$ cat src/rtl/directory_controller.sv
// Two-cache directory controller: arbitrates requests, consults an external
// next-state block, snoops the other cache when its state changes, replies.
// Ports: clk, rst (sync, high); c1_/c2_req_* request ports; ns_* next-state
// lookup; snp_* snoop to the other cache; rsp_* reply to the requester.
module directory_controller #(
  parameter int IDX_W = 6
) (
  input  logic             clk,
  input  logic             rst,
  input  logic             c1_req_valid,
  output logic             c1_req_ready,
  input  logic [2:0]       c1_req_op,
  input  logic [IDX_W-1:0] c1_req_idx,
  input  logic             c2_req_valid,
  output logic             c2_req_ready,
  input  logic [2:0]       c2_req_op,
  input  logic [IDX_W-1:0] c2_req_idx,
  output logic [3:0]       ns_state,
  output logic [2:0]       ns_op,
  output logic [1:0]       ns_src,
  output logic [1:0]       ns_dest,
  input  logic [3:0]       ns_next,
  output logic             snp_valid,
  output logic [1:0]       snp_dest,
  output logic [2:0]       snp_op,
  output logic [IDX_W-1:0] snp_idx,
  input  logic             snp_ack,
  output logic             rsp_valid,
  output logic [1:0]       rsp_dest,
  output logic [2:0]       rsp_op,
  output logic [IDX_W-1:0] rsp_idx,
  input  logic             rsp_ready
);

  localparam int DEPTH = 2 ** IDX_W;
  localparam logic [2:0] OP_REPLY = 3'd2;
  localparam logic [2:0] OP_RD    = 3'd3;
  localparam logic [2:0] OP_INV   = 3'd5;

  typedef enum logic [1:0] {IDLE, LOOKUP, SNOOP, RESP} state_t;

  state_t           state_q;
  logic [3:0]       dir_q [DEPTH];
  logic [2:0]       op_q;
  logic [2:0]       snp_op_q;
  logic [IDX_W-1:0] idx_q;
  logic             src2_q;
  logic             last2_q;

  logic       gnt1, gnt2;
  logic [3:0] cur;
  logic [1:0] cur_oth, nxt_oth;
  logic       skip;
  logic [1:0] src_id, oth_id;

  // Contested cycle goes to the port not served last.
  assign gnt1 = c1_req_valid & (~c2_req_valid | last2_q);
  assign gnt2 = c2_req_valid & (~c1_req_valid | ~last2_q);

  assign c1_req_ready = (state_q == IDLE) & ~rst & gnt1;
  assign c2_req_ready = (state_q == IDLE) & ~rst & gnt2;

  assign cur     = dir_q[idx_q];
  assign cur_oth = src2_q ? cur[1:0] : cur[3:2];
  assign nxt_oth = src2_q ? ns_next[1:0] : ns_next[3:2];
  assign skip    = (op_q == 3'd0) | (op_q == 3'd1) | (op_q == OP_REPLY);
  assign src_id  = src2_q ? 2'd2 : 2'd1;
  assign oth_id  = src2_q ? 2'd1 : 2'd2;

  always_ff @(posedge clk) begin
    if (rst) begin
      state_q  <= IDLE;
      last2_q  <= 1'b1;
      op_q     <= '0;
      snp_op_q <= '0;
      idx_q    <= '0;
      src2_q   <= 1'b0;
      for (int i = 0; i < DEPTH; i++) dir_q[i] <= '0;
    end else begin
      case (state_q)
        IDLE: begin
          if (c1_req_ready) begin
            op_q    <= c1_req_op;
            idx_q   <= c1_req_idx;
            src2_q  <= 1'b0;
            last2_q <= 1'b0;
            state_q <= LOOKUP;
          end else if (c2_req_ready) begin
            op_q    <= c2_req_op;
            idx_q   <= c2_req_idx;
            src2_q  <= 1'b1;
            last2_q <= 1'b1;
            state_q <= LOOKUP;
          end
        end
        LOOKUP: begin
          if (skip) begin
            state_q <= IDLE;
          end else begin
            dir_q[idx_q] <= ns_next;
            if (nxt_oth != cur_oth) begin
              // Other cache keeps a shared copy -> RD, otherwise invalidate.
              snp_op_q <= (nxt_oth == 2'd1) ? OP_RD : OP_INV;
              state_q  <= SNOOP;
            end else begin
              state_q <= RESP;
            end
          end
        end
        SNOOP: if (snp_ack) state_q <= RESP;
        RESP:  if (rsp_ready) state_q <= IDLE;
        default: state_q <= IDLE;
      endcase
    end
  end

  always_comb begin
    ns_state  = '0;
    ns_op     = '0;
    ns_src    = '0;
    ns_dest   = '0;
    snp_valid = 1'b0;
    snp_dest  = '0;
    snp_op    = '0;
    snp_idx   = '0;
    rsp_valid = 1'b0;
    rsp_dest  = '0;
    rsp_op    = '0;
    rsp_idx   = '0;
    case (state_q)
      LOOKUP: begin
        ns_state = cur;
        ns_op    = op_q;
        ns_src   = src_id;
        ns_dest  = oth_id;
      end
      SNOOP: begin
        snp_valid = 1'b1;
        snp_dest  = oth_id;
        snp_op    = snp_op_q;
        snp_idx   = idx_q;
      end
      RESP: begin
        rsp_valid = 1'b1;
        rsp_dest  = src_id;
        rsp_op    = OP_REPLY;
        rsp_idx   = idx_q;
      end
      default: ;
    endcase
  end

endmodule

$ cat config.mk
export PLATFORM = ihp-sg13g2
export DESIGN_NAME = directory_controller
export DESIGN_NICKNAME = d
export VERILOG_FILES = /design/src/rtl/directory_controller.sv
export SDC_FILE = /design/constraint.sdc
export NUM_CORES = 1
export LEC_CHECK = 0
export ABC_AREA = 0
export BUFFER_PORTS_ARGS = -buffer_cell sg13g2_buf_2
export CAP_MARGIN = 25
export CELL_PAD_IN_SITES_DETAIL_PLACEMENT = 0
export CELL_PAD_IN_SITES_GLOBAL_PLACEMENT = 1
export CORE_MARGIN = 22
export CORE_UTILIZATION = 50
export CTS_BUF_LIST = sg13g2_buf_8
export DETAILED_ROUTE_END_ITERATION = 8
export PLACE_DENSITY = 0.84
export SYNTH_ARGS = -nofsm -noshare
export SYNTH_HDL_FRONTEND = slang
export SYNTH_SLANG_ARGS = --single-unit
$ cat constraint.sdc
create_clock -name clk -period 2.65 [get_ports clk]
set_clock_uncertainty 0.2 [all_clocks]
set_input_delay 0.1325 -clock clk [delete_from_list [all_inputs] [get_ports clk]]
set_output_delay 0.1325 -clock clk [all_outputs]
set_load 0.1 [all_outputs]
==> results of run 1 <==
[synthesized netlist by cell type (all sizes together) (5+ instances only)]
library cell / number
dfrbpq: 278
mux2: 224
nor2b: 197
buf: 126
nand2: 110
o21ai: 95
nand3: 70
mux4: 54
nor2: 43
and2: 33
nor3: 27
inv: 16
a21oi: 11
nand2b: 11
nand4: 8
nor4: 6
a22oi: 5
[power by group]
part / switching [mW] / internal, mW / total, mW
Clock: 1.07 / 1.36 / 2.43
Combinational: 0.641 / 0.539 / 1.18
Sequential: 0.0478 / 5.74 / 5.79
[kinds of logic after synthesis]
family,Yosys count,synth area share [%]
AND/OR/NAND/NOR,518,16.8
buffers and inverters,142,4.97
multiplexers,278,22.9
other,2,0.0543
flip-flops,278,51.0
AO/OA/AOI/OAI,119,4.23
[tightest hold or removal path: stages]
cell    delay (ns)
buf_2         0.06
mux2_1        0.11
nor2_1        0.06
nor3_1        0.11
[worst paths after layout]
kind | from | to | slack (ns) | cells after the start
worst max-delay path | register | state_q[0]$_SDFFE_PP0P_ | 0.20 | 10
worst min-delay path | c2_req_idx[3] | register | 0.04 | 4
worst min register to register | dir_q[22][1]$_SDFFCE_PN0P_ | dir_q[22][1]$_SDFFCE_PN0P_ | 0.10 | 2
worst max register to register | register | state_q[0]$_SDFFE_PP0P_ | 0.20 | 10
[routing by layer]
layer / GRT usage, % / wire length [um] / up-vias
Metal4: 0.351 / 1930 / 3
Metal5: 0 / 47 / -
Metal3: 15.4 / 24500 / 205
Metal2: 23.4 / 29000 / 4975
Metal1: - / - / 5543
[stage by stage]
step	instance area [um2]	hold WS, ns	setup WS, ns
3_3_place_gp	29400	0.0727	0.272
2_1_floorplan	28700	0.0554	0.694
4_1_cts	31000	0.0128	0.0788
3_5_place_dp	29400	0.0790	0.218
6_report	31100	0.0422	0.196
5_1_grt	31100	0.0215	0.0380
[state kept, by name (all words and copies together), names as in the netlist, named ones only]
register	flops
dir_q	256
state_q	2
snp_op_q	3
idx_q	6
src2_q	1
op_q	3
last2_q	1
[final cells by class]
class,count,area share [%]
clock buffers,49,3.72
clock inverters,2,0.0351
inverters,16,0.280
multi-input cells,915,37.9
flip-flops and latches,278,43.9
tie cells,280,6.54
repair buffers,257,7.70
[timing repair]
item,4_1_cts,5_1_grt
hold endpoints to repair,30,0
gates resized for setup,0,1
endpoints found under the setup margin,0,1
hold buffers,29,0
==> impl_metrics.env, run 1 <==
export IMPL_final_nets=1820
export IMPL_maximum_number_of_pins_on_one_net_before_global_route_repair=9
export IMPL_yosys_register_bits=278
export IMPL_grt_antenna_before_repair=0
export IMPL_layout_cell_share_with_drive_strength_beyond_1_pct=7.57
export IMPL_cap_viol_max_count=0
export IMPL_gr_usage_all_layers_pct=9.59
export IMPL_area_of_the_multi_input_gates_mm2=0.0118
export IMPL_max_slew_worst_pin_slew_ns=0.690
export IMPL_fin_tns_setup_ns=0
export IMPL_buffer_ports_inserted=62
export IMPL_cpMaxStageDelayCell="a221oi_1"
export IMPL_layout_area_overhead_vs_synth_pct=16.2
export IMPL_maxSlewHeadroom_pct=72.5
export IMPL_ioPinCount=65
export IMPL_critical_path_peak_fanout=8
export IMPL_vias_per_cell=5.97
export IMPL_number_of_global_route_vias_before_repair=11300
export IMPL_cts_buffers=44
export IMPL_grt_first_pass_wirelength_um=84100
export IMPL_non_filler_cells_final=1797
export IMPL_rows=60
export IMPL_routabilityCongestion=0.515
export IMPL_drtIter0Drc=509
export IMPL_fanout_violations=0
export IMPL_worst_endpoint_arrival_ns=2.43
export IMPL_die_width_um=275
export IMPL_post_cts_setup_buffer_count=0
export IMPL_die_h_um=275
export IMPL_layout_common_cells="dfrbpq_1 (278), tiehi (278), mux2_1 (224)"
export IMPL_synthFlopType="dfrbpq_1"
export IMPL_clock_root_buffer="buf_8"
export IMPL_power_density_mw_per_mm2=303
export IMPL_clk_path_buf_depth=3
export IMPL_synth_area_mm2=0.0267
export IMPL_synthTopCellsByArea="dfrbpq_1 (51%), mux2_1 (15%), mux4_1 (7.7%)"
export IMPL_core_region_area_mm2=0.0524
export IMPL_insertedDiodeCount=0
export IMPL_drc=0
export IMPL_place_detailed_instances=1717
export IMPL_synth_top_cell_area_share_pct=51.0
export IMPL_fmax_mhz=407
export IMPL_ys_warn_count=1
export IMPL_min_path_type="input pin to register"
export IMPL_power_leakage_nw=1500
export IMPL_routedWlPerCell_um=30.9
export IMPL_cp_cell_sequence="buf_2 > buf_2 > nand3b_1 > and4_1 > a221oi_1 > or4_1 > nand4_1 > and4_1 > a221oi_1 > nor3_2"
export IMPL_max_vdd_ir_drop_v=0.00743
export IMPL_grt_overflow=0
export IMPL_drt_wl_total_um=55500
export IMPL_floorplan_die_area_mm2=0.0757
export IMPL_clock_sinks=278
export IMPL_fin_crit_sh_pct=92.6
export IMPL_cts_htree_levels=3
export IMPL_report_final_slew_viol_count=0
export IMPL_cp_end_kind="register"
export IMPL_design_power_total_mw=9.41
export IMPL_final_antenna_net_count=0
export IMPL_num_vias=10700
export IMPL_crit_buf_inv=2
export IMPL_worstSetupPathType="register to register"
export IMPL_syn_inst=1337
export IMPL_hold_viol_final=0
export IMPL_synth_largest_area_cell="dfrbpq_1"
export IMPL_clk_transition_reported_paths_ns=0.03
export IMPL_tritoncts="done"
export IMPL_num_tap_cells=0
export IMPL_fillCellCount=2686
export IMPL_critical_path_startpoint_type="register"
export IMPL_final_util_pct=59.3
export IMPL_finalCriticalPeriod_ns=2.45
export IMPL_rsz0062_at_grt="no"
export IMPL_yosysUniqueCellTypes=32
export IMPL_timing_critical_path_slowest_cell_delay_ns=0.33
export IMPL_post_synth_cell_area_avg_um2=20.0
export IMPL_setup_viol=0
export IMPL_synth_seq_area_share_pct=51.0
export IMPL_worst_skew_late_latency_ns=0.29
export IMPL_run_status="complete, no violations"
export IMPL_seq_area_mm2=0.0136
export IMPL_firstDrtPassIters=5
export IMPL_crit_required_ns=2.62
export IMPL_worst_path_dominant_cell_family="simple AND/OR/NAND/NOR gates"
export IMPL_detailed_place_hpwl_um=42900
export IMPL_start_util_pct=51.0
Note: power is estimated with default switching activity, not from simulation.
==> inputs of run 2 (changes only) <==
--- a/config.mk
+++ b/config.mk
@@ -10,11 +10,11 @@
 export CAP_MARGIN = 25
 export CELL_PAD_IN_SITES_DETAIL_PLACEMENT = 0
 export CELL_PAD_IN_SITES_GLOBAL_PLACEMENT = 1
-export CORE_MARGIN = 22
 export CORE_UTILIZATION = 50
 export CTS_BUF_LIST = sg13g2_buf_8
 export DETAILED_ROUTE_END_ITERATION = 8
 export PLACE_DENSITY = 0.84
+export REMOVE_ABC_BUFFERS = 1
 export SYNTH_ARGS = -nofsm -noshare
 export SYNTH_HDL_FRONTEND = slang
 export SYNTH_SLANG_ARGS = --single-unit
==> impl_metrics.env, run 2 (synthesis results as in run 1) <==
export IMPL_setup_viol=0
export IMPL_vias_per_cell=5.90
export IMPL_non_filler_cells_final=1803
export IMPL_grt_overflow=0
export IMPL_routabilityCongestion=0.552
export IMPL_rows=60
export IMPL_drtIter0Drc=548
export IMPL_gr_usage_all_layers_pct=10.2
export IMPL_floorplan_die_area_mm2=0.0708
export IMPL_report_final_slew_viol_count=0
export IMPL_cts_buffers=44
export IMPL_worstHoldStart="c2_req_idx[3]"
export IMPL_num_vias=10600
export IMPL_hold_depth=4
export IMPL_final_antenna_net_count=0
export IMPL_maxSlewHeadroom_pct=74.9
export IMPL_power_leakage_nw=1500
export IMPL_max_flop_register="dir_q"
export IMPL_endpoint_of_the_lowest_slack_register_to_register_path="state_q[0]$_SDFFE_PP0P_"
export IMPL_firstDrtPassIters=5
export IMPL_die_width_um=266
export IMPL_max_vdd_ir_drop_v=0.00397
export IMPL_hold_viol_final=0
export IMPL_layout_area_overhead_vs_synth_pct=16.4
export IMPL_core_region_area_mm2=0.0524
export IMPL_worstSetupPathType="register to output pin"
export IMPL_tritoncts="done"
export IMPL_maximum_number_of_pins_on_one_net_before_global_route_repair=9
export IMPL_ioPinCount=65
export IMPL_final_nets=1826
export IMPL_layout_cell_share_with_drive_strength_beyond_1_pct=7.65
export IMPL_r2r_worst_path_cells=10
export IMPL_drt_wl_total_um=54600
export IMPL_crit_required_ns=2.32
export IMPL_number_of_global_route_vias_before_repair=11200
export IMPL_num_tap_cells=0
export IMPL_setup_ws_ns=0.114
export IMPL_critical_path_peak_fanout=8
export IMPL_fanout_violations=0
export IMPL_worst_skew_late_latency_ns=0.29
export IMPL_post_cts_setup_buffer_count=0
export IMPL_critical_path_startpoint_type="register"
export IMPL_finalCriticalPeriod_ns=2.54
export IMPL_power_density_mw_per_mm2=302
export IMPL_buffer_ports_inserted=62
export IMPL_fin_crit_sh_pct=95.7
export IMPL_clock_root_buffer="buf_8"
export IMPL_preCtsSetupSlack_ns=0.208
export IMPL_place_detailed_instances=1728
export IMPL_max_slew_worst_pin_slew_ns=0.630
export IMPL_min_path_type="input pin to register"
export IMPL_ff2ff_setup_slack_ns=0.26
export IMPL_largest_reg_flops=256
export IMPL_cts_htree_levels=3
export IMPL_clk_path_buf_depth=3
export IMPL_cap_viol_max_count=0
export IMPL_clk_transition_reported_paths_ns=0.03
export IMPL_routedWlPerCell_um=30.3
export IMPL_largestRegisters="dir_q: 256 flops, idx_q: 6 flops"
export IMPL_cp_end_kind="output pin"
export IMPL_rsz0062_at_grt="no"
export IMPL_drc=0
export IMPL_fin_tns_setup_ns=0
export IMPL_start_util_pct=51.0
export IMPL_grt_first_pass_wirelength_um=82900
export IMPL_grt_antenna_before_repair=0
export IMPL_fmax_mhz=394
export IMPL_insertedDiodeCount=0
export IMPL_detailed_place_hpwl_um=42100
export IMPL_clock_sinks=278
export IMPL_layout_common_cells="tiehi (278), dfrbpq_1 (276), mux2_1 (224)"
export IMPL_worst_endpoint_arrival_ns=2.20
export IMPL_run_status="complete, no violations"
export IMPL_leading_cell_type_in_the_layout_fill_and_taps_excluded="tiehi"
export IMPL_die_h_um=266
export IMPL_design_power_total_mw=9.40
==> run 2: cell count changes in the layout (fill, tap and decap cells not counted), moves of 2 or more <==
cell | previous run | this run
dfrbpq_2 | 0 | 2
buf_2 | 78 | 73
buf_1 | 144 | 154
buf_4 | 0 | 6
dlygate4sd3_1 | 29 | 24
dfrbpq_1 | 278 | 276
==> run 2: stage by stage <==
step	hold WS [ns]	utilization (%)	cell area (um2)
6_report	0.0184	59.4	31100
5_1_grt	0.00482	59.4	31100
4_1_cts	0.00155	59.4	31100
3_3_place_gp	0.0823	56.4	29500
2_1_floorplan	-0.0148	-	27500
3_5_place_dp	0.0866	56.4	29500
==> run 2: where the power goes <==
group / switching [mW] / internal [mW]
sequential: 0.0533 / 5.75
clock: 1.06 / 1.36
combinational: 0.637 / 0.543
==> run 2: worst max-delay path, stage by stage (launching register included) <==
cell and delay, ns:
dfrbpq_2 0.25, buf_4 0.15, buf_2 0.13, buf_4 0.16
mux4_1 0.17, o21ai_1 0.07, nor4_1 0.27, nor4_1 0.11
a21oi_1 0.15, buf_1 0.15, and2_1 0.12, buf_4 0.17
==> run 2: worst max path at each step <==
| stage | startpoint | end | slack [ns] | cells past startpoint |
|---|---|---|---|---|
| floorplan | register | ns_state[3] | -0.53 | 6 |
| global placement | register | state_q[0]$_SDFFE_PP0P_ | 0.24 | 10 |
| detailed placement | register | state_q[0]$_SDFFE_PP0P_ | 0.21 | 10 |
| CTS | register | ns_state[0] | 0.03 | 11 |
| global route | register | ns_state[0] | 0.006 | 9 |
| finish | register | ns_state[0] | 0.11 | 11 |
==> run 2: layer usage <==
metal	wire, um	part of all wire [%]	track usage (%)	vias to the layer above
Metal1	-	-	-	5534
Metal2	28300	52	24.3	4897
Metal3	24800	45	16.9	199
Metal4	1510	2.8	0.189	0
Metal5	0	0	0	-
==> run 2: cell type report <==
cell class                 instances  area, um2
tie                              280       2030
timing repair buffer             263       2420
clock inverter                     2       10.9
multi-input combinational        915      11800
fill                            2654      21300
clock buffer                      49       1160
sequential                       278      13600
inverter                          16       87.1
==> run 2: repair_timing <==
action	4_1_cts	5_1_grt
hold buffers	24	0
resized for setup	1	2
endpoints found under the hold margin	26	0
endpoints found under the setup margin	1	2
pin swaps	0	0
==> inputs of run 3 (changes only) <==
--- a/config.mk
+++ b/config.mk
@@ -8,12 +8,12 @@
 export ABC_AREA = 0
 export BUFFER_PORTS_ARGS = -buffer_cell sg13g2_buf_2
 export CAP_MARGIN = 25
-export CELL_PAD_IN_SITES_DETAIL_PLACEMENT = 0
-export CELL_PAD_IN_SITES_GLOBAL_PLACEMENT = 1
-export CORE_UTILIZATION = 50
+export CELL_PAD_IN_SITES_DETAIL_PLACEMENT = 1
+export CELL_PAD_IN_SITES_GLOBAL_PLACEMENT = 2
+export CORE_UTILIZATION = 45
 export CTS_BUF_LIST = sg13g2_buf_8
 export DETAILED_ROUTE_END_ITERATION = 8
-export PLACE_DENSITY = 0.84
+export PLACE_DENSITY = 0.87
 export REMOVE_ABC_BUFFERS = 1
 export SYNTH_ARGS = -nofsm -noshare
 export SYNTH_HDL_FRONTEND = slang
==> impl_metrics.env, run 3 (synthesis results as in run 1) <==
export IMPL_final_nets=1824
export IMPL_firstDrtPassIters=5
export IMPL_fin_area_mm2=0.0312
export IMPL_fin_crit_sh_pct=90.7
export IMPL_setup_viol=0
export IMPL_preCtsSetupSlack_ns=0.151
export IMPL_seq_area_mm2=0.0136
export IMPL_worst_r2r_startpoint="state_q[1]$_SDFFE_PP0P_"
export IMPL_num_tap_cells=0
export IMPL_worstSetupPathType="register to output pin"
export IMPL_drt_wl_total_um=60900
export IMPL_start_util_pct=45.4
export IMPL_hold_viol_final=0
export IMPL_hold_depth=2
export IMPL_power_density_mw_per_mm2=304
export IMPL_die_width_um=279
export IMPL_fillCellCount=3770
export IMPL_place_area_mm2=0.0295
export IMPL_routedWlPerCell_um=33.8
export IMPL_setup_ws_ns=0.246
export IMPL_ff2ff_setup_slack_ns=0.26
export IMPL_worst_skew_late_latency_ns=0.29
export IMPL_vias_per_cell=6.00
export IMPL_cp_end_kind="output pin"
export IMPL_critical_path_peak_fanout=6
export IMPL_place_detailed_instances=1722
export IMPL_clock_sinks=278
export IMPL_cts_buffers=44
export IMPL_ioPinCount=65
export IMPL_hold_worst_slack_ns=0.0950
export IMPL_buffer_ports_inserted=62
export IMPL_non_filler_cells_final=1801
export IMPL_maximum_number_of_pins_on_one_net_before_global_route_repair=9
export IMPL_clock_root_buffer="buf_8"
export IMPL_clk_path_buf_depth=3
export IMPL_worst_endpoint_arrival_ns=2.07
export IMPL_layout_cell_share_with_drive_strength_beyond_1_pct=7.38
export IMPL_drtIter0Drc=478
export IMPL_finalCriticalPeriod_ns=2.40
export IMPL_num_vias=10800
export IMPL_maxSlewHeadroom_pct=70.9
export IMPL_min_path_type="register to register"
export IMPL_gr_usage_all_layers_pct=10.3
export IMPL_rsz0062_at_grt="no"
export IMPL_clk_transition_reported_paths_ns=0.03
export IMPL_max_flop_register="dir_q"
export IMPL_crit_required_ns=2.32
export IMPL_cts_htree_levels=3
export IMPL_tritoncts="done"
export IMPL_drc=0
export IMPL_top_usage_layer="Metal2"
export IMPL_groute_layer_metal2_usage_pct=26.0
export IMPL_insertedDiodeCount=0
export IMPL_share_clk_of_total_power_pct=26.0
export IMPL_share_comb_of_total_power_pct=12.9
export IMPL_layout_area_overhead_vs_synth_pct=16.7
export IMPL_routabilityCongestion=0.490
export IMPL_swShare_pct=19.2
export IMPL_grtUsagemetal3_pct=16.1
export IMPL_floorplan_die_area_mm2=0.0776
export IMPL_critical_path_startpoint_type="register"
export IMPL_die_h_um=279
export IMPL_layout_common_cells="tiehi (278), dfrbpq_1 (277), mux2_1 (224)"
export IMPL_cap_viol_max_count=0
export IMPL_core_region_area_mm2=0.0589
export IMPL_final_util_pct=53.0
export IMPL_timing_hold_worst_endpoint="dir_q[28][1]$_SDFFCE_PN0P_"
export IMPL_number_of_global_route_vias_before_repair=11800
export IMPL_rows=64
export IMPL_grt_first_pass_wirelength_um=91600
export IMPL_sequential_fraction_of_design_power_pct=61.1
export IMPL_grt_antenna_before_repair=0
export IMPL_fanout_violations=0
export IMPL_netSwitchingPower_mw=1.83
export IMPL_largest_reg_flops=256
export IMPL_endpoint_of_the_lowest_slack_register_to_register_path="dir_q[14][1]$_SDFFCE_PN0P_"
export IMPL_power_internal_mw=7.66
export IMPL_detailed_place_hpwl_um=46500
export IMPL_grtUsagemetal4_pct=0.261
export IMPL_leading_cell_type_in_the_layout_fill_and_taps_excluded="tiehi"
export IMPL_r2r_worst_path_cells=6
export IMPL_fmax_mhz=416
export IMPL_grt_overflow=0
export IMPL_max_vdd_ir_drop_v=0.00457
export IMPL_worstHoldStart="dir_q[28][1]$_SDFFCE_PN0P_"
export IMPL_report_final_slew_viol_count=0
export IMPL_final_antenna_net_count=0
export IMPL_area_of_the_multi_input_gates_mm2=0.0118
export IMPL_largestRegisters="dir_q: 256 flops, idx_q: 6 flops"
export IMPL_run_status="complete, no violations"
export IMPL_max_slew_worst_pin_slew_ns=0.730
export IMPL_power_leakage_nw=1730
[run 3: cell types whose count changed in the layout (fill, tap and decap cells not counted), sizes merged]
cell	change
buf	-6
dlygate4sd3	+4
[run 3: cell type report]
type / instances / share of cell area [%]
sequential: 278 / 43.7
timing repair buffer: 261 / 8.02
clock buffer: 49 / 3.71
inverter: 16 / 0.279
tie: 280 / 6.52
multi-input combinational: 915 / 37.8
clock inverter: 2 / 0.0349
[run 3: worst max-delay path by stage]
stage,slack (ns),end
global route,0.04,ns_state[3]
CTS,0.02,ns_state[0]
detailed placement,0.15,state_q[0]$_SDFFE_PP0P_
finish,0.25,ns_state[0]
floorplan,-0.53,ns_state[3]
global placement,0.22,state_q[0]$_SDFFE_PP0P_
[run 3: stage by stage]
stage	power (mW)	TNS, ns
floorplan	6.67	-3.65
global placement	7.01	0
detailed placement	7.02	0
CTS	9.49	0
global route	9.74	0
finish	9.49	0
[run 3: layer usage]
layer	wire length (um)	vias to the layer above
Metal5	46	-
Metal2	33900	5096
Metal4	1310	2
Metal3	25700	161
Metal1	-	5550
[run 3: what timing repair did]
item	4_1_cts	5_1_grt
endpoints found under the setup margin	0	3
hold endpoints to repair	31	1
setup buffers	0	0
hold buffers	27	1
resized for setup	0	3
[run 3: power by group through the flow]
stage	registers [mW]	logic (mW)	clock network (mW)
CTS	5.80	1.21	2.48
detailed placement	5.86	1.16	0
floorplan	5.92	0.747	0
global placement	5.85	1.15	0
finish	5.80	1.23	2.46
global route	5.80	1.30	2.63
[run 3: worst max-delay path, cell delays in order (launching register included)]
cell	delay, ns
dfrbpq_1	0.21
buf_1	0.30
mux4_1	0.27
nor2b_1	0.04
nor4_1	0.20
a221oi_1	0.17
a21oi_1	0.19
buf_1	0.15
and2_1	0.15
buf_16	0.11
